## src/rtl/writeback_queue.sv

```systemverilog
// Writeback queue: buffers ld/ex register writes, drains one per cycle.
// Optional same-cycle rf bypass when empty: define WBQ_BYPASS_EN.
module writeback_queue #(
  parameter int COUNT     = 32,
  parameter int BUS_WIDTH = 32,
  parameter int DEPTH     = 4,
  localparam int ADDR_WIDTH = $clog2(COUNT),
  localparam int CNT_WIDTH  = $clog2(DEPTH + 1)
) (
  input  logic                  clk,
  input  logic                  rst,
  input  logic                  ld_valid,
  output logic                  ld_ready,
  input  logic [ADDR_WIDTH-1:0] ld_addr,
  input  logic [BUS_WIDTH-1:0]  ld_data,
  input  logic                  ex_valid,
  output logic                  ex_ready,
  input  logic [ADDR_WIDTH-1:0] ex_addr,
  input  logic [BUS_WIDTH-1:0]  ex_data,
  output logic                  rf_wr_en,
  output logic [ADDR_WIDTH-1:0] rf_write_addr,
  output logic [BUS_WIDTH-1:0]  rf_data_in,
  output logic [COUNT-1:0]      pending,
  output logic [CNT_WIDTH-1:0]  count,
  output logic                  full,
  output logic                  empty
);

  localparam int PW = $clog2(DEPTH);

  logic [ADDR_WIDTH-1:0] addr_q [DEPTH];
  logic [BUS_WIDTH-1:0]  data_q [DEPTH];
  logic [DEPTH-1:0]      vld_q;
  logic [PW-1:0]         head_q, head_d;
  logic [PW-1:0]         tail_q, tail_d;
  logic [PW-1:0]         ex_slot;
  logic [CNT_WIDTH-1:0]  count_q, count_d;
  logic [CNT_WIDTH-1:0]  free;
  logic                  q_empty;
  logic                  ld_st, ex_st;
  logic                  byp_ld, byp_ex;
  logic                  ld_en, ex_en;
  logic                  deq;
  logic [COUNT-1:0]      pend;

  assign free    = CNT_WIDTH'(DEPTH) - count_q;
  assign q_empty = (count_q == '0);

  // Readiness uses registered occupancy; the concurrent pop is not credited.
  assign ld_ready = !rst && (free != '0);
  assign ex_ready = !rst && ((free >= CNT_WIDTH'(2)) ||
                             ((free != '0) && !ld_valid));

  // Writes to r0 finish the handshake but are dropped.
  assign ld_st = ld_valid && ld_ready && (ld_addr != '0);
  assign ex_st = ex_valid && ex_ready && (ex_addr != '0);

`ifdef WBQ_BYPASS_EN
  assign byp_ld = q_empty && !rst && ld_st;
  assign byp_ex = q_empty && !rst && ex_st && !ld_st;
`else
  assign byp_ld = 1'b0;
  assign byp_ex = 1'b0;
`endif

  assign ld_en   = ld_st && !byp_ld;
  assign ex_en   = ex_st && !byp_ex;
  assign deq     = !rst && !q_empty;
  assign ex_slot = tail_q + PW'(ld_en);

  // Next-state pointers and occupancy.
  always_comb begin
    head_d  = head_q + PW'(deq);
    tail_d  = tail_q + PW'(ld_en) + PW'(ex_en);
    count_d = count_q + CNT_WIDTH'(ld_en)
            + CNT_WIDTH'(ex_en) - CNT_WIDTH'(deq);
  end

  // Queue state: reset flushes every entry, else pop head and push ld then ex.
  always_ff @(posedge clk) begin
    if (rst) begin
      head_q  <= '0;
      tail_q  <= '0;
      count_q <= '0;
      vld_q   <= '0;
    end else begin
      head_q  <= head_d;
      tail_q  <= tail_d;
      count_q <= count_d;
      if (deq) vld_q[head_q] <= 1'b0;
      if (ld_en) begin
        vld_q[tail_q]  <= 1'b1;
        addr_q[tail_q] <= ld_addr;
        data_q[tail_q] <= ld_data;
      end
      if (ex_en) begin
        vld_q[ex_slot]  <= 1'b1;
        addr_q[ex_slot] <= ex_addr;
        data_q[ex_slot] <= ex_data;
      end
    end
  end

  // Per-register pending vector over live entries.
  always_comb begin
    pend = '0;
    for (int i = 0; i < DEPTH; i++) begin
      if (vld_q[i]) pend[addr_q[i]] = 1'b1;
    end
    pend[0] = 1'b0;
    pending = rst ? '0 : pend;
  end

  // Register file port: bypassed request, else queue head, else idle zeros.
  always_comb begin
    rf_wr_en      = 1'b0;
    rf_write_addr = '0;
    rf_data_in    = '0;
    if (byp_ld) begin
      rf_wr_en      = 1'b1;
      rf_write_addr = ld_addr;
      rf_data_in    = ld_data;
    end else if (byp_ex) begin
      rf_wr_en      = 1'b1;
      rf_write_addr = ex_addr;
      rf_data_in    = ex_data;
    end else if (deq) begin
      rf_wr_en      = 1'b1;
      rf_write_addr = addr_q[head_q];
      rf_data_in    = data_q[head_q];
    end
  end

  assign count = rst ? '0 : count_q;
  assign empty = rst || q_empty;
  assign full  = !rst && (count_q == CNT_WIDTH'(DEPTH));

endmodule

```

## config.mk

```make
export PLATFORM = ihp-sg13g2
export DESIGN_NAME = writeback_queue
export DESIGN_NICKNAME = d
export VERILOG_FILES = /design/src/rtl/writeback_queue.sv
export SDC_FILE = /design/constraint.sdc
export NUM_CORES = 1
export LEC_CHECK = 0
export BUFFER_PORTS_ARGS = -buffer_cell sg13g2_buf_2
export CORE_MARGIN = 30
export CORE_UTILIZATION = 53
export DETAILED_ROUTE_END_ITERATION = 7
export PLACE_DENSITY = 0.79
export SYNTH_ARGS = -nofsm -noshare
export SYNTH_HDL_FRONTEND = slang
export SYNTH_SLANG_ARGS = --single-unit
```

## constraint.sdc

```tcl
create_clock -name clk -period 1.3 [get_ports clk]
set_input_delay 0.26 -clock clk [delete_from_list [all_inputs] [get_ports clk]]
set_output_delay 0.26 -clock clk [all_outputs]
set_load 0.1 [all_outputs]
```

## ihp-sg13g2_excerpts/config.mk

```make
# Some lines of ihp-sg13g2/config.mk
# The design's config.mk overrides what is set with ?=.
export DONT_USE_CELLS += \
sg13g2_lgcp_1 \
sg13g2_sighold \
sg13g2_slgcp_1 \
sg13g2_dfrbp_2
export CORE_MARGIN ?= 17.5
export PLACE_DENSITY ?= 0.65
export MIN_ROUTING_LAYER    ?= Metal2
export MAX_ROUTING_LAYER    ?= Metal5
```

## ihp-sg13g2_excerpts/tech.lef

```lef
# Some lines of ihp-sg13g2/lef/sg13g2_tech.lef
LAYER Metal1
  TYPE ROUTING ;
  DIRECTION HORIZONTAL ;
  PITCH 0.42 ;
  WIDTH 0.16 ;
END Metal1
LAYER Metal2
  TYPE ROUTING ;
  DIRECTION VERTICAL ;
  PITCH 0.48 ;
  WIDTH 0.20 ;
END Metal2
LAYER Metal3
  TYPE ROUTING ;
  DIRECTION HORIZONTAL ;
  PITCH 0.42 ;
  WIDTH 0.20 ;
END Metal3
LAYER Metal4
  TYPE ROUTING ;
  DIRECTION VERTICAL ;
  PITCH 0.48 ;
  WIDTH 0.20 ;
END Metal4
LAYER Metal5
  TYPE ROUTING ;
  DIRECTION HORIZONTAL ;
  PITCH 0.42 ;
  WIDTH 0.20 ;
END Metal5
# Some lines of ihp-sg13g2/lef/sg13g2_stdcell.lef
SITE CoreSite
  CLASS CORE ;
  SIZE 0.48 BY 3.78 ;
END CoreSite
```

## ihp-sg13g2_excerpts/setRC.tcl

```tcl
# Some lines of ihp-sg13g2/setRC.tcl
# Resistance in kohm and capacitance in pF, per um of wire. Final timing uses extracted values instead.
set_layer_rc -layer Metal2 -resistance 2.53519E-03 -capacitance 1.69121E-04
set_layer_rc -layer Metal3 -resistance 1.54329E-03 -capacitance 1.82832E-04
set_layer_rc -layer Metal4 -resistance 6.31424E-04 -capacitance 1.66454E-04
set_layer_rc -layer Metal5 -resistance 6.84051E-04 -capacitance 8.57431E-05
set_wire_rc -signal -resistance 2.07259E-03 -capacitance 1.73072E-04
set_wire_rc -clock -resistance 2.48603E-03 -capacitance 1.44812E-04
```

## ihp-sg13g2_excerpts/cells.lib

```liberty
/* An excerpt, not the whole library; the values are those that the flow read. Cells: for some kinds
   of gate, the type with the most instances after synthesis of run 1. It also covers part of the
   worst setup path after layout of run 1. Delay tables are given for some arcs of that path, cut to
   the rows and columns near its slews and loads. Of an arc's conditions, only those that set its
   delay on the path are kept. Other cells, attributes and tables are omitted. */
/* ihp-sg13g2/lib/sg13g2_stdcell_typ_1p20V_25C.lib */
library (sg13g2_stdcell_typ_1p20V_25C) {
  delay_model : table_lookup;
  capacitive_load_unit (1,pf);
  leakage_power_unit : "1pW";
  time_unit : "1ns";
  voltage_unit : "1V";
  input_threshold_pct_fall : 50;
  input_threshold_pct_rise : 50;
  nom_temperature : 25;
  nom_voltage : 1.2;
  output_threshold_pct_fall : 50;
  output_threshold_pct_rise : 50;
  slew_lower_threshold_pct_fall : 20;
  slew_lower_threshold_pct_rise : 20;
  slew_upper_threshold_pct_fall : 80;
  slew_upper_threshold_pct_rise : 80;
  operating_conditions (sg13g2_stdcell_typ_1p20V_25C) {
    process : 1;
    temperature : 25;
    voltage : 1.2;
  }
  lu_table_template (TIMING_DELAY_7x7ds1) {
    variable_1 : input_net_transition;
    variable_2 : total_output_net_capacitance;
  }
  cell (sg13g2_a221oi_1) {
    area : 14.5152;
    pin (Y) {
      direction : "output";
      function : "!((A1*A2)+(B1*B2)+C1)";
      timing () {
        related_pin : "B2";
        timing_sense : negative_unate;
        timing_type : combinational;
        when : "(A1 * !A2 * B1 * !C1)";
        cell_rise (TIMING_DELAY_7x7ds1) {
          index_1 ("0.0186, 0.0966");
          index_2 ("0.001, 0.0234, 0.039");
          values ( \
            "0.107336, 0.3069, 0.444153", \
            "0.136267, 0.33759, 0.475176" \
          );
        }
      }
    }
    pin (A1) {
      direction : "input";
      capacitance : 0.00296655;
      rise_capacitance : 0.00294125;
      fall_capacitance : 0.00299185;
    }
    pin (A2) {
      direction : "input";
      capacitance : 0.00300247;
      rise_capacitance : 0.00305076;
      fall_capacitance : 0.00295419;
    }
    pin (B1) {
      direction : "input";
      capacitance : 0.00292453;
      rise_capacitance : 0.00291621;
      fall_capacitance : 0.00293285;
    }
    pin (B2) {
      direction : "input";
      capacitance : 0.00302059;
      rise_capacitance : 0.00308525;
      fall_capacitance : 0.00295594;
    }
    pin (C1) {
      direction : "input";
      capacitance : 0.0028559;
      rise_capacitance : 0.00293337;
      fall_capacitance : 0.00277843;
    }
  }
  cell (sg13g2_a22oi_1) {
    area : 10.8486;
    cell_leakage_power : 138.865;
    pin (Y) {
      direction : "output";
      function : "!((A1*A2)+(B1*B2))";
    }
    pin (A1) {
      direction : "input";
      capacitance : 0.00310361;
      rise_capacitance : 0.00308057;
      fall_capacitance : 0.00312665;
    }
    pin (A2) {
      direction : "input";
      capacitance : 0.00309569;
      rise_capacitance : 0.00314706;
      fall_capacitance : 0.00304433;
    }
    pin (B1) {
      direction : "input";
      capacitance : 0.00303787;
      rise_capacitance : 0.00317505;
      fall_capacitance : 0.0029007;
    }
    pin (B2) {
      direction : "input";
      capacitance : 0.00301539;
      rise_capacitance : 0.00307879;
      fall_capacitance : 0.002952;
    }
  }
  cell (sg13g2_and2_1) {
    area : 9.072;
    pin (X) {
      direction : "output";
      function : "(A*B)";
      timing () {
        related_pin : "A";
        timing_sense : positive_unate;
        timing_type : combinational;
        cell_fall (TIMING_DELAY_7x7ds1) {
          index_1 ("0.0186, 0.0966");
          index_2 ("0.001, 0.0234");
          values ( \
            "0.0563805, 0.112298", \
            "0.0899375, 0.147249" \
          );
        }
      }
    }
    pin (A) {
      direction : "input";
      capacitance : 0.00254256;
      rise_capacitance : 0.00254437;
      fall_capacitance : 0.00254074;
    }
    pin (B) {
      direction : "input";
      capacitance : 0.00253612;
      rise_capacitance : 0.0025895;
      fall_capacitance : 0.00248274;
    }
  }
  cell (sg13g2_buf_2) {
    area : 9.072;
    pin (X) {
      direction : "output";
      function : "A";
      timing () {
        related_pin : "A";
        timing_sense : positive_unate;
        timing_type : combinational;
        cell_rise (TIMING_DELAY_7x7ds1) {
          index_1 ("0.0186, 0.0966, 0.174");
          index_2 ("0.001, 0.0468");
          values ( \
            "0.0560683, 0.126202", \
            "0.0935084, 0.164723", \
            "0.117733, 0.190429" \
          );
        }
      }
    }
    pin (A) {
      direction : "input";
      capacitance : 0.00261926;
      rise_capacitance : 0.002663;
      fall_capacitance : 0.00257552;
    }
  }
  cell (sg13g2_dfrbpq_1) {
    area : 48.9888;
    cell_leakage_power : 510.516;
    pin (Q) {
      direction : "output";
      function : "IQ";
    }
    pin (CLK) {
      direction : "input";
      capacitance : 0.00276968;
      rise_capacitance : 0.00296935;
      fall_capacitance : 0.00253673;
    }
    pin (D) {
      direction : "input";
      capacitance : 0.00141962;
      rise_capacitance : 0.00140953;
      fall_capacitance : 0.00142972;
    }
    pin (RESET_B) {
      direction : "input";
      capacitance : 0.00508666;
      rise_capacitance : 0.00509659;
      fall_capacitance : 0.00507838;
    }
    ff (IQ,IQN) {
      clear : "RESET_B'";
      clocked_on : "CLK";
      next_state : "D";
    }
  }
  cell (sg13g2_dfrbpq_2) {
    area : 50.8032;
    pin (Q) {
      direction : "output";
      function : "IQ";
      timing () {
        related_pin : "CLK";
        timing_sense : non_unate;
        timing_type : rising_edge;
        cell_fall (TIMING_DELAY_7x7ds1) {
          index_1 ("0.0186, 0.0966, 0.174");
          index_2 ("0.001, 0.0468");
          values ( \
            "0.166796, 0.229169", \
            "0.204373, 0.266674", \
            "0.229688, 0.291984" \
          );
        }
      }
    }
    pin (CLK) {
      direction : "input";
      capacitance : 0.00277906;
      rise_capacitance : 0.00297907;
      fall_capacitance : 0.00254571;
    }
    pin (D) {
      direction : "input";
      capacitance : 0.00142328;
      rise_capacitance : 0.00141333;
      fall_capacitance : 0.00143324;
    }
    pin (RESET_B) {
      direction : "input";
      capacitance : 0.00513072;
      rise_capacitance : 0.00514108;
      fall_capacitance : 0.00512209;
    }
    ff (IQ,IQN) {
      clear : "RESET_B'";
      clocked_on : "CLK";
      next_state : "D";
    }
  }
  cell (sg13g2_inv_1) {
    area : 5.4432;
    cell_leakage_power : 63.0032;
    pin (Y) {
      direction : "output";
      function : "!(A)";
    }
    pin (A) {
      direction : "input";
      capacitance : 0.00286745;
      rise_capacitance : 0.0029192;
      fall_capacitance : 0.00281571;
    }
  }
  cell (sg13g2_nand2_1) {
    area : 7.2576;
    pin (Y) {
      direction : "output";
      function : "!(A*B)";
      timing () {
        related_pin : "A";
        timing_sense : negative_unate;
        timing_type : combinational;
        cell_rise (TIMING_DELAY_7x7ds1) {
          index_1 ("0.0966, 0.174");
          index_2 ("0.001, 0.0234");
          values ( \
            "0.0437056, 0.129513", \
            "0.0541793, 0.163308" \
          );
        }
      }
    }
    pin (A) {
      direction : "input";
      capacitance : 0.00288593;
      rise_capacitance : 0.00292764;
      fall_capacitance : 0.00284422;
    }
    pin (B) {
      direction : "input";
      capacitance : 0.00297812;
      rise_capacitance : 0.00309603;
      fall_capacitance : 0.0028602;
    }
  }
  cell (sg13g2_nor3_2) {
    area : 16.3296;
    pin (Y) {
      direction : "output";
      function : "!(A+B+C)";
      timing () {
        related_pin : "B";
        timing_sense : negative_unate;
        timing_type : combinational;
        cell_rise (TIMING_DELAY_7x7ds1) {
          index_1 ("0.0186, 0.0966");
          index_2 ("0.001, 0.0468, 0.078");
          values ( \
            "0.0646975, 0.269395, 0.406645", \
            "0.0892436, 0.298488, 0.43628" \
          );
        }
      }
    }
    pin (A) {
      direction : "input";
      capacitance : 0.00575969;
      rise_capacitance : 0.00569391;
      fall_capacitance : 0.00582547;
    }
    pin (B) {
      direction : "input";
      capacitance : 0.0057518;
      rise_capacitance : 0.00575015;
      fall_capacitance : 0.00575344;
    }
    pin (C) {
      direction : "input";
      capacitance : 0.00557185;
      rise_capacitance : 0.00574315;
      fall_capacitance : 0.00540054;
    }
  }
  cell (sg13g2_o21ai_1) {
    area : 9.072;
    cell_leakage_power : 126.64;
    pin (Y) {
      direction : "output";
      function : "!((A1+A2)*B1)";
    }
    pin (A1) {
      direction : "input";
      capacitance : 0.00337155;
      rise_capacitance : 0.00346418;
      fall_capacitance : 0.00327892;
    }
    pin (A2) {
      direction : "input";
      capacitance : 0.0033406;
      rise_capacitance : 0.00352754;
      fall_capacitance : 0.00315366;
    }
    pin (B1) {
      direction : "input";
      capacitance : 0.00320963;
      rise_capacitance : 0.00329962;
      fall_capacitance : 0.00311964;
    }
  }
}
```

Word level (Yosys, flattened, before mapping)
Memories as Yosys holds them, arrays and structs flattened. A register that Yosys moved wholly into a read port is not among the register bits.
Cells that the tools add are included.

storage, ports and cells
  logic and storage cells = 97
  register bits after elaboration = 11
  memories = 2
  input bits = 78
  memory bits (writable) = 148
  output and inout bits = 77

operators by class
  add/subtract/negate cells = 7
  equal/unequal tests = 1
  magnitude comparators = 15
  muxes and demuxes = 36
  reduce and logical (&&, ||, !) cells = 25
  bitwise operators = 7

memories
  name    words  width  rd ports  clocked after memory_dff  wr ports  RTL line  text
  data_q  4      32     1         1                         2         32        logic [BUS_WIDTH-1:0] data_q [DEPTH];
  addr_q  4      5      5         1                         2         31        logic [ADDR_WIDTH-1:0] addr_q [DEPTH];

operators with widths
  cell                                                               count
  2-to-1 mux 32 bit                                                  6
  OR 32 bit                                                          3
  less-than comparator 5 x 6 -> 1 bit, second input constant         4
  demux 1 bit (select 5 bit)                                         4
  greater-or-equal comparator 5 x 1 -> 1 bit, second input constant  4
  2-to-1 mux 4 bit                                                   5
  logical AND 1 bit                                                  16
  2-to-1 mux 1 bit                                                   14
  nonzero test 5 bit                                                 2
  less-than comparator 2 x 3 -> 1 bit, second input constant         3
  OR 4 bit                                                           2
  adder 2 x 1 -> 2 bit                                               3
  adder 3 x 1 -> 3 bit                                               2
  demux 1 bit (select 2 bit)                                         3
  greater-or-equal comparator 2 x 1 -> 1 bit, second input constant  3
  2-to-1 mux 5 bit                                                   1
  bitwise AND 4 bit                                                  1
  2-to-1 mux 2 bit                                                   2
  NOT 4 bit                                                          1
  == test 3 bit, second input constant                               1
  greater-or-equal comparator 3 x 2 -> 1 bit, second input constant  1
  zero test 1 bit                                                    3
  zero test 3 bit                                                    1
  2-to-1 mux 3 bit                                                   1
  4 further kinds                                                    5

Logic depth before layout (Yosys ltp)
Gate-level depths: netlist of run 1.

  depth in word-level cells = 13
  depth in mapped cells = 11

Least setup slack after synthesis of run 1
Ideal clock, no wire load.

  path kind = register to register
  start = register count_q[1]
  end = memory data_q[3][12]
  stages on the path, launching flop included = 11
  required time = 1.182 ns
  data arrival time = 2.207 ns
  path slack = -1.025 ns
  path buffers = 4
  cell sequence = dfrbpq_1 -> buf_8 -> and2_1 -> a221oi_1 -> and2_1 -> buf_2 -> a21oi_2 -> nand2b_1 -> buf_4 -> buf_8 -> mux2_1

RTL lines
  element                   RTL line  text
  start: declaration        37        logic [CNT_WIDTH-1:0] count_q, count_d;
  start signal: assignment  89        count_q <= count_d;
  end: declaration          32

The excerpt's cells in the synthesized netlist of run 1
instances and area
  library cell      count  area of all instances (µm²)
  a22oi_1           211    2,289.1
  inv_1             162    881.8
  dfrbpq_1          159    7,789.2
  o21ai_1           113    1,025.1
  nand2_1           53     384.7
  and2_1            48     435.5
  buf_2             25     226.8
  a221oi_1          3      43.5
  other types (21)  297    4,352.7
  all cells         1,071  17,428.4

Worst setup path after layout of run 1, arc by arc
Extracted parasitics: loads include the wires, and delays are computed at the effective capacitance, not at the whole load.

launch
  path kind = register to register
  clock arrival at the launching flip-flop = 0.3752 ns

arc by arc
  library cell  pins      transitions   wire delay to the input (ns)  input slew (ns)  fanout  load capacitance (pF)  arc delay (ns)
  dfrbpq_2      CLK -> Q  rise -> fall  0.0000                        0.0286           3       0.0291                 0.2095
  buf_2         A -> X    fall -> fall  0.0005                        0.0571           2       0.0139                 0.0964
  and2_1        A -> X    fall -> fall  0.0002                        0.0343           1       0.0101                 0.0858
  a221oi_1      B2 -> Y   fall -> rise  0.0002                        0.0410           3       0.0153                 0.2430
  nand2_1       A -> Y    rise -> fall  0.0002                        0.2482           1       0.0177                 0.1887
  buf_8         A -> X    fall -> fall  0.0004                        0.1553           4       0.0351                 0.1311
  buf_8         A -> X    fall -> fall  0.0013                        0.0330           2       0.0182                 0.0759
  nor3_2        B -> Y    fall -> rise  0.0002                        0.0226           2       0.0153                 0.1300
  buf_2         A -> X    rise -> rise  0.0002                        0.1395           1       0.0276                 0.1482
  buf_8         A -> X    rise -> rise  0.0011                        0.0684           3       0.0577                 0.1015
  buf_16        A -> X    rise -> rise  0.0019                        0.0424           8       0.0556                 0.0777
  a22oi_1       B2 -> Y   rise -> fall  0.0008                        0.0280           1       0.0121                 0.0852
  nand2_1       A -> Y    fall -> rise  0.0003                        0.1248           1       0.0075                 0.0747

end of the path
  data arrival time = 2.0302 ns
  required time = 1.5511 ns
  path slack = -0.4791 ns

==> results.py, run 1 <==
metrics = {
    "setup_path": {
        "cp_max_fo": 8,
        "critical_path.slowest_cell": "a221oi_1",
        "crit_required_ps": 1550,
        "startpoint_type": "flop",
        "crit_buf_inv": 6,
        "path_class": "flop to flop",
        "cpMostUsedCell": "buf_8",
        "critPathCaptureType": "flop",
        "cp_cell_sequence": "buf_2 > and2_1 > a221oi_1 > nand2_1 > buf_8 > buf_8 > nor3_2 > buf_2 > buf_8 > buf_16 > a22oi_1 > nand2_1",
        "critPathMaxStageDelay_ps": 240,
        "critPathArrivalTime_ps": 2030,
        "crit_family": "buffers and inverters",
    },
    "pwr": {
        "p_leak_uw": 0.6474,
        "irDropWorstVdd_mv": 12.35,
        "powerDensity_mw_per_mm2": 781.9,
    },
    "yosys": {
        "ys_types": 29,
        "synth_seq_cells": 159,
        "yosys.area.top_type_share_pct": 44.69,
        "synthTopCellsByArea": "dfrbpq_1, a22oi_1, mux4_1",
        "synth-seq-area-share_pct": 44.69,
        "syn_inst": 1071,
        "synth.avg_cell_area_sq_um": 16.28,
        "synth_top_area_cell": "dfrbpq_1",
        "ys_warn_count": 1,
        "synth_area_sq_mm": 0.01744,
    },
    "sta": {
        "fanout_violations": 1,
        "fmax_mhz": 562.1,
        "fin_crit_ps": 1779,
        "whs_ps": 102.3,
        "layout_setup_ws_ps": -479.1,
        "hold_viol_final": 0,
        "rsz0062_at_grt": "yes",
        "slew_headroom_pct": 87.89,
        "finalSetupTns_ps": -81890,
        "finClkSkew_ps": 16.88,
        "tightest_slew_ps": 303.7,
        "maxSlewViolCount": 0,
        "finalCritPeriodShare_pct": 136.9,
        "setup_viol": 229,
    },
    "global_route": {
        "grt_pass1_wl_um": 93950,
        "track_usage_pct": 14.54,
        "grt_pass1_vias": 11143,
        "antenna_found_initial": 0,
        "grt_overflow": 0,
        "grt_start_max_net_pins": 17,
    },
    "route": {
        "wl_per_cell_um": 46.43,
        "first_pass_iters": 5,
        "initialDrtViolationCount": 1831,
        "post-route-drc-count": 0,
        "via_per_inst": 7.885,
        "via_count": 12647,
        "wl_um": 74480,
        "postRouteAntennaNets": 0,
    },
    "clocking": {
        "clk_pin_slew_ps": 30,
        "cts-buffers-inserted": 49,
        "clk-insertion-delay-late_ps": 390,
        "cts_hold_buf": 0,
        "cts_root_buf": "buf_8",
        "cts_tree": "built",
        "clk_path_buf_depth": 3,
        "cts_max_level": 5,
        "cts.sinks": 159,
    },
    "cells_and_area": {
        "design_area_sq_mm": 0.02881,
        "final_layout_size_suffix_gt1_share_pct": 35.91,
        "instances_no_fill": 1604,
        "antenna_cells": 0,
        "fill_cells": 682,
        "fin_nets": 1683,
        "area_growth_syn_to_layout_pct": 65.22,
    },
    "run_status": {
        "status": "complete, but fails checks",
        "failed_checks": "fanout limit, setup timing",
    },
    "place": {
        "place_inst": 1468,
        "pre_cts_ws_ps": -427.7,
        "hpwl_um": 37920,
        "port_buffers": 153,
        "gp_congestion": 0.5554,
        "placed_cell_area_sq_mm": 0.02415,
    },
    "die": {
        "core-area_sq_mm": 0.03215,
        "top_level_ports": 155,
        "rows": 47,
        "fp.dieW_um": 241.4,
        "die_h_um": 241.4,
        "nWellTaps": 0,
        "die_area_sq_mm": 0.05826,
        "initial_core_util_pct": 54.24,
    },
    "hold_path": {
        "hp-class": "input pin to flop",
    },
    "run": {
        "max_cap_viol_count": 0,
    },
}
==> area by class of cell <==
cell class	instances	area [sq um]	area share [%]
clock inverter	1	5.443	0.01889
tie	160	1161	4.031
multi-input combinational	640	8239	28.60
sequential	159	7840	27.21
timing repair buffer	433	9096	31.57
clock buffer	49	1504	5.221
inverter	162	963.4	3.344
==> state kept, by name (all words and copies together) (netlist names) <==
name and count:
addr_q 20, count_q 3, data_q 128, head_q 2
tail_q 2, vld_q 4
==> per-stage QoR <==
| step | utilization [%] | power, uW |
|---|---|---|
| after floorplan | - | 12710 |
| after global placement | 75.12 | 14610 |
| after detailed placement | 75.12 | 14870 |
| after CTS | 87.03 | 21190 |
| after global routing | 89.61 | 22960 |
| final | 89.61 | 22530 |
==> repair_timing <==
| item | 4_1_cts | 5_1_grt |
|---|---|---|
| pin swaps | 143 | 95 |
| gates resized for setup | 259 | 83 |
| cloned | 0 | 0 |
| setup buffers | 67 | 27 |
| endpoints found under the setup margin | 229 | 232 |
==> synthesized netlist by cell type <==
master,instances
a22oi_1,211
inv_1,162
dfrbpq_1,159
o21ai_1,113
buf_1,55
nand2_1,53
and2_1,48
a21oi_1,42
mux2_1,38
mux4_1,38
nor3_1,31
buf_2,25
nor2_1,25
buf_8,15
buf_4,13
nor2b_1,8
xnor2_1,6
or2_1,5
and3_1,4
nand2b_1,4
a221oi_1,3
nand3_1,3
nor4_1,3
nand3b_1,2
a21oi_2,1
nor2_2,1
or3_1,1
tiehi,1
tielo,1
==> report_power, final <==
group,total (uW),switching [uW],internal [uW]
clock,5580,1920,3660
sequential,10200,1110,9060
combinational,6780,3530,3250
total,22500,6560,16000
==> cell families after synthesis <==
family / synth area share (%)
AOI/OAI and AO/OA: 21.54
xor gates and xnor gates: 0.4997
buffers and inverters: 11.76
DFF: 44.69
muxes: 12.26
other: 0.08328
and+or+nand+nor: 9.161
==> metal layers <==
metal / track usage, % / wire, um
Metal5: 0.03578 / 586
Metal4: 3.524 / 14740
Metal3: 20.26 / 28260
Metal2: 36.45 / 30900
==> placed cells by master, fill, tap and decap left out, types with 6 or more instances in the layout <==
master / synthesis / routed
xnor2_1: 6 / 6
nor2b_2: 0 / 7
inv_1: 162 / 144
tiehi: 1 / 159
inv_2: 0 / 8
nor2_1: 25 / 7
nor3_2: 0 / 30
nor2_2: 1 / 19
nand2_1: 53 / 46
a22oi_1: 211 / 211
dfrbpq_2: 0 / 28
buf_2: 25 / 113
buf_4: 13 / 15
and2_2: 0 / 44
buf_8: 15 / 117
inv_4: 0 / 10
mux4_1: 38 / 38
dfrbpq_1: 159 / 131
buf_1: 55 / 109
buf_16: 0 / 128
mux2_1: 38 / 38
a21oi_2: 1 / 42
nand2_2: 0 / 7
o21ai_1: 113 / 113
==> worst register-to-register path, stage delays in order (launching register included) <==
cell	delay [ps]
dfrbpq_2	210
buf_2	100
and2_1	90
a221oi_1	240
nand2_1	190
buf_8	130
buf_8	80
nor3_2	130
buf_2	150
buf_8	100
buf_16	80
a22oi_1	90
nand2_1	70
==> final timing paths <==
path | to | slack, ps | startpoint | depth (start not counted)
min reg2reg | data_q[1][23]$_DFFE_PP_ | 300 | data_q[1][23]$_DFFE_PP_ | 2
max | data_q[1][15]$_DFFE_PP_ | -480 | count_q[0]$_SDFF_PP0_ | 12
min | data_q[0][7]$_DFFE_PP_ | 100 | ld_data[7] | 3
max reg2reg | data_q[1][15]$_DFFE_PP_ | -480 | count_q[0]$_SDFF_PP0_ | 12
(Power assumes the default switching activity.)
==> inputs of run 2 (changes only) <==
--- a/config.mk
+++ b/config.mk
@@ -7,9 +7,8 @@
 export LEC_CHECK = 0
 export BUFFER_PORTS_ARGS = -buffer_cell sg13g2_buf_2
 export CORE_MARGIN = 30
-export CORE_UTILIZATION = 53
+export CORE_UTILIZATION = 39
 export DETAILED_ROUTE_END_ITERATION = 7
-export PLACE_DENSITY = 0.79
 export SYNTH_ARGS = -nofsm -noshare
 export SYNTH_HDL_FRONTEND = slang
 export SYNTH_SLANG_ARGS = --single-unit
==> run 2 against run 1 <==
Against the previous run: the run still ends with fanout limit, setup timing unresolved; non-clock buffer count is 32 lower; via count decreased by 21%; first-iteration DRC count decreased by 53%; critical path type is now flop to primary output; critical endpoint is now rf_data_in[17].
==> results.py, run 2 (synthesis gave the netlist of run 1 again) <==
metrics = {
    "run_status": {
        "status": "complete, but fails checks",
        "failed_checks": "fanout limit, setup timing",
    },
    "die": {
        "initial_core_util_pct": 39.71,
        "fp.dieW_um": 271.4,
        "nWellTaps": 0,
        "core-area_sq_mm": 0.04391,
        "die_h_um": 271.4,
        "top_level_ports": 155,
        "die_area_sq_mm": 0.07368,
        "rows": 55,
    },
    "setup_path": {
        "startpoint_type": "flop",
        "path_class": "flop to primary output",
        "crit_required_ps": 1040,
        "r2r-start": "count_q[2]$_SDFF_PP0_",
        "cp_max_fo": 8,
        "critPathCaptureType": "primary output",
        "critPathArrivalTime_ps": 1360,
        "cp-startpoint": "count_q[2]$_SDFF_PP0_",
    },
    "clocking": {
        "clk_pin_slew_ps": 30,
        "cts_hold_buf": 0,
        "clk-insertion-delay-late_ps": 370,
        "cts.sinks": 159,
        "cts_tree": "built",
        "cts_root_buf": "buf_8",
        "cts-buffers-inserted": 49,
        "cts_max_level": 5,
        "clk_path_buf_depth": 3,
    },
    "hold_path": {
        "hp-class": "input pin to flop",
        "min_from": "ld_data[20]",
    },
    "sta": {
        "finalCritPeriodShare_pct": 124.6,
        "hold_viol_final": 0,
        "whs_ps": 111.8,
        "maxSlewViolCount": 0,
        "fmax_mhz": 617.3,
        "slew_headroom_pct": 87.83,
        "fanout_violations": 1,
        "setup_viol": 227,
        "layout_setup_ws_ps": -319.9,
        "tightest_slew_ps": 305.2,
        "finalSetupTns_ps": -54770,
        "finClkSkew_ps": 6.610,
        "rsz0062_at_grt": "yes",
        "fin_crit_ps": 1620,
    },
    "cells_and_area": {
        "final_layout_size_suffix_gt1_share_pct": 34.48,
        "layout_common_cells": "a22oi_1, tiehi, inv_1, dfrbpq_1, buf_16",
        "largest_register_ffs": 128,
        "fin_nets": 1651,
        "area_growth_syn_to_layout_pct": 60.97,
        "antenna_cells": 0,
        "layout_commonest_cell": "a22oi_1",
        "fin_util_pct": 63.92,
        "reg_top3": "data_q: 128 flops, addr_q: 20 flops, vld_q: 4 flops",
        "regMostFlops": "data_q",
        "fill_cells": 2024,
    },
    "route": {
        "first_pass_iters": 5,
        "initialDrtViolationCount": 862,
        "post-route-drc-count": 0,
        "postRouteAntennaNets": 0,
        "via_count": 9967,
        "wl_um": 51320,
        "wl_per_cell_um": 32.65,
        "via_per_inst": 6.340,
    },
    "global_route": {
        "use_metal3_pct": 13.98,
        "antenna_found_initial": 0,
        "grt_start_max_net_pins": 17,
        "grt_pass1_vias": 9911,
        "grtUsagemetal4_pct": 0.2871,
        "grt_overflow": 0,
        "grt_use_metal2_pct": 21.56,
        "busiest_layer": "Metal2",
        "grt_pass1_wl_um": 73630,
        "track_usage_pct": 8.758,
    },
    "place": {
        "port_buffers": 153,
        "hpwl_um": 38110,
        "gp_congestion": 0.5345,
    },
    "pwr": {
        "total_power_uw": 21070,
        "clockPowerShare_pct": 25.4,
        "p_leak_uw": 1.334,
        "internal_power_uw": 15690,
        "switchingPower_uw": 5381,
        "p_seq_share_pct": 46.8,
        "powerDensity_mw_per_mm2": 750.6,
        "pwr-share-comb_pct": 27.8,
        "swShare_pct": 25.54,
        "irDropWorstVdd_mv": 15.18,
    },
    "run": {
        "max_cap_viol_count": 0,
    },
}
run 2: cell count changes in the layout (fill, tap and decap cells not counted), sizes merged:
cell and change:
buf -32
run 2: power groups by stage:
| stage | registers (uW) | clock network (uW) | logic (uW) |
|---|---|---|---|
| finish | 9870 | 5350 | 5850 |
| global route | 10000 | 5570 | 6200 |
| CTS | 9830 | 5350 | 5590 |
| detailed placement | 9830 | 0 | 5100 |
| global placement | 9760 | 0 | 5010 |
| floorplan | 9410 | 0 | 3300 |
run 2: worst paths after layout:
check / endpoint / cells past startpoint / slack (ps)
hold reg to reg: data_q[1][16]$_DFFE_PP_ / 2 / 290
hold / removal: data_q[2][20]$_DFFE_PP_ / 3 / 110
setup / recovery: rf_data_in[17] / 9 / -320
setup reg to reg: data_q[3][17]$_DFFE_PP_ / 12 / -300
run 2: cell type report:
cell class / instances / area [sq um] / area share (%)
clock inverter: 1 / 5.443 / 0.01939
timing repair buffer: 401 / 8504 / 30.30
clock buffer: 49 / 1504 / 5.359
tie: 160 / 1161 / 4.137
sequential: 159 / 7829 / 27.89
multi-input combinational: 640 / 8154 / 29.05
inverter: 162 / 909.0 / 3.239
run 2: worst max-delay path: stages, from the launching register on:
cell	delay, ps
dfrbpq_2	190
buf_8	80
buf_16	70
nor3_2	70
or2_1	130
inv_4	90
buf_16	100
buf_16	70
and2_2	100
buf_16	90
run 2: metrics by stage:
step	setup slack, ps	cell area (sq um)	instances
final	-319.9	28070	1572
after global routing	-397.6	28070	1572
after CTS	-311.2	27160	1563
after detailed placement	-416.6	24270	1480
after global placement	-380.0	24270	1480
after floorplan	-1025	18980	1229
run 2: per-layer routing:
layer   share of wire [%]  wire length [um]
Metal5              0.018                 9
Metal4                5.8              2972
Metal3                 44             22690
Metal2                 50             25650
run 2: repair_timing:
item,in CTS,in global routing
pin swaps,54,94
endpoints found under the setup margin,228,232
resized for setup,173,86
setup buffers,34,13
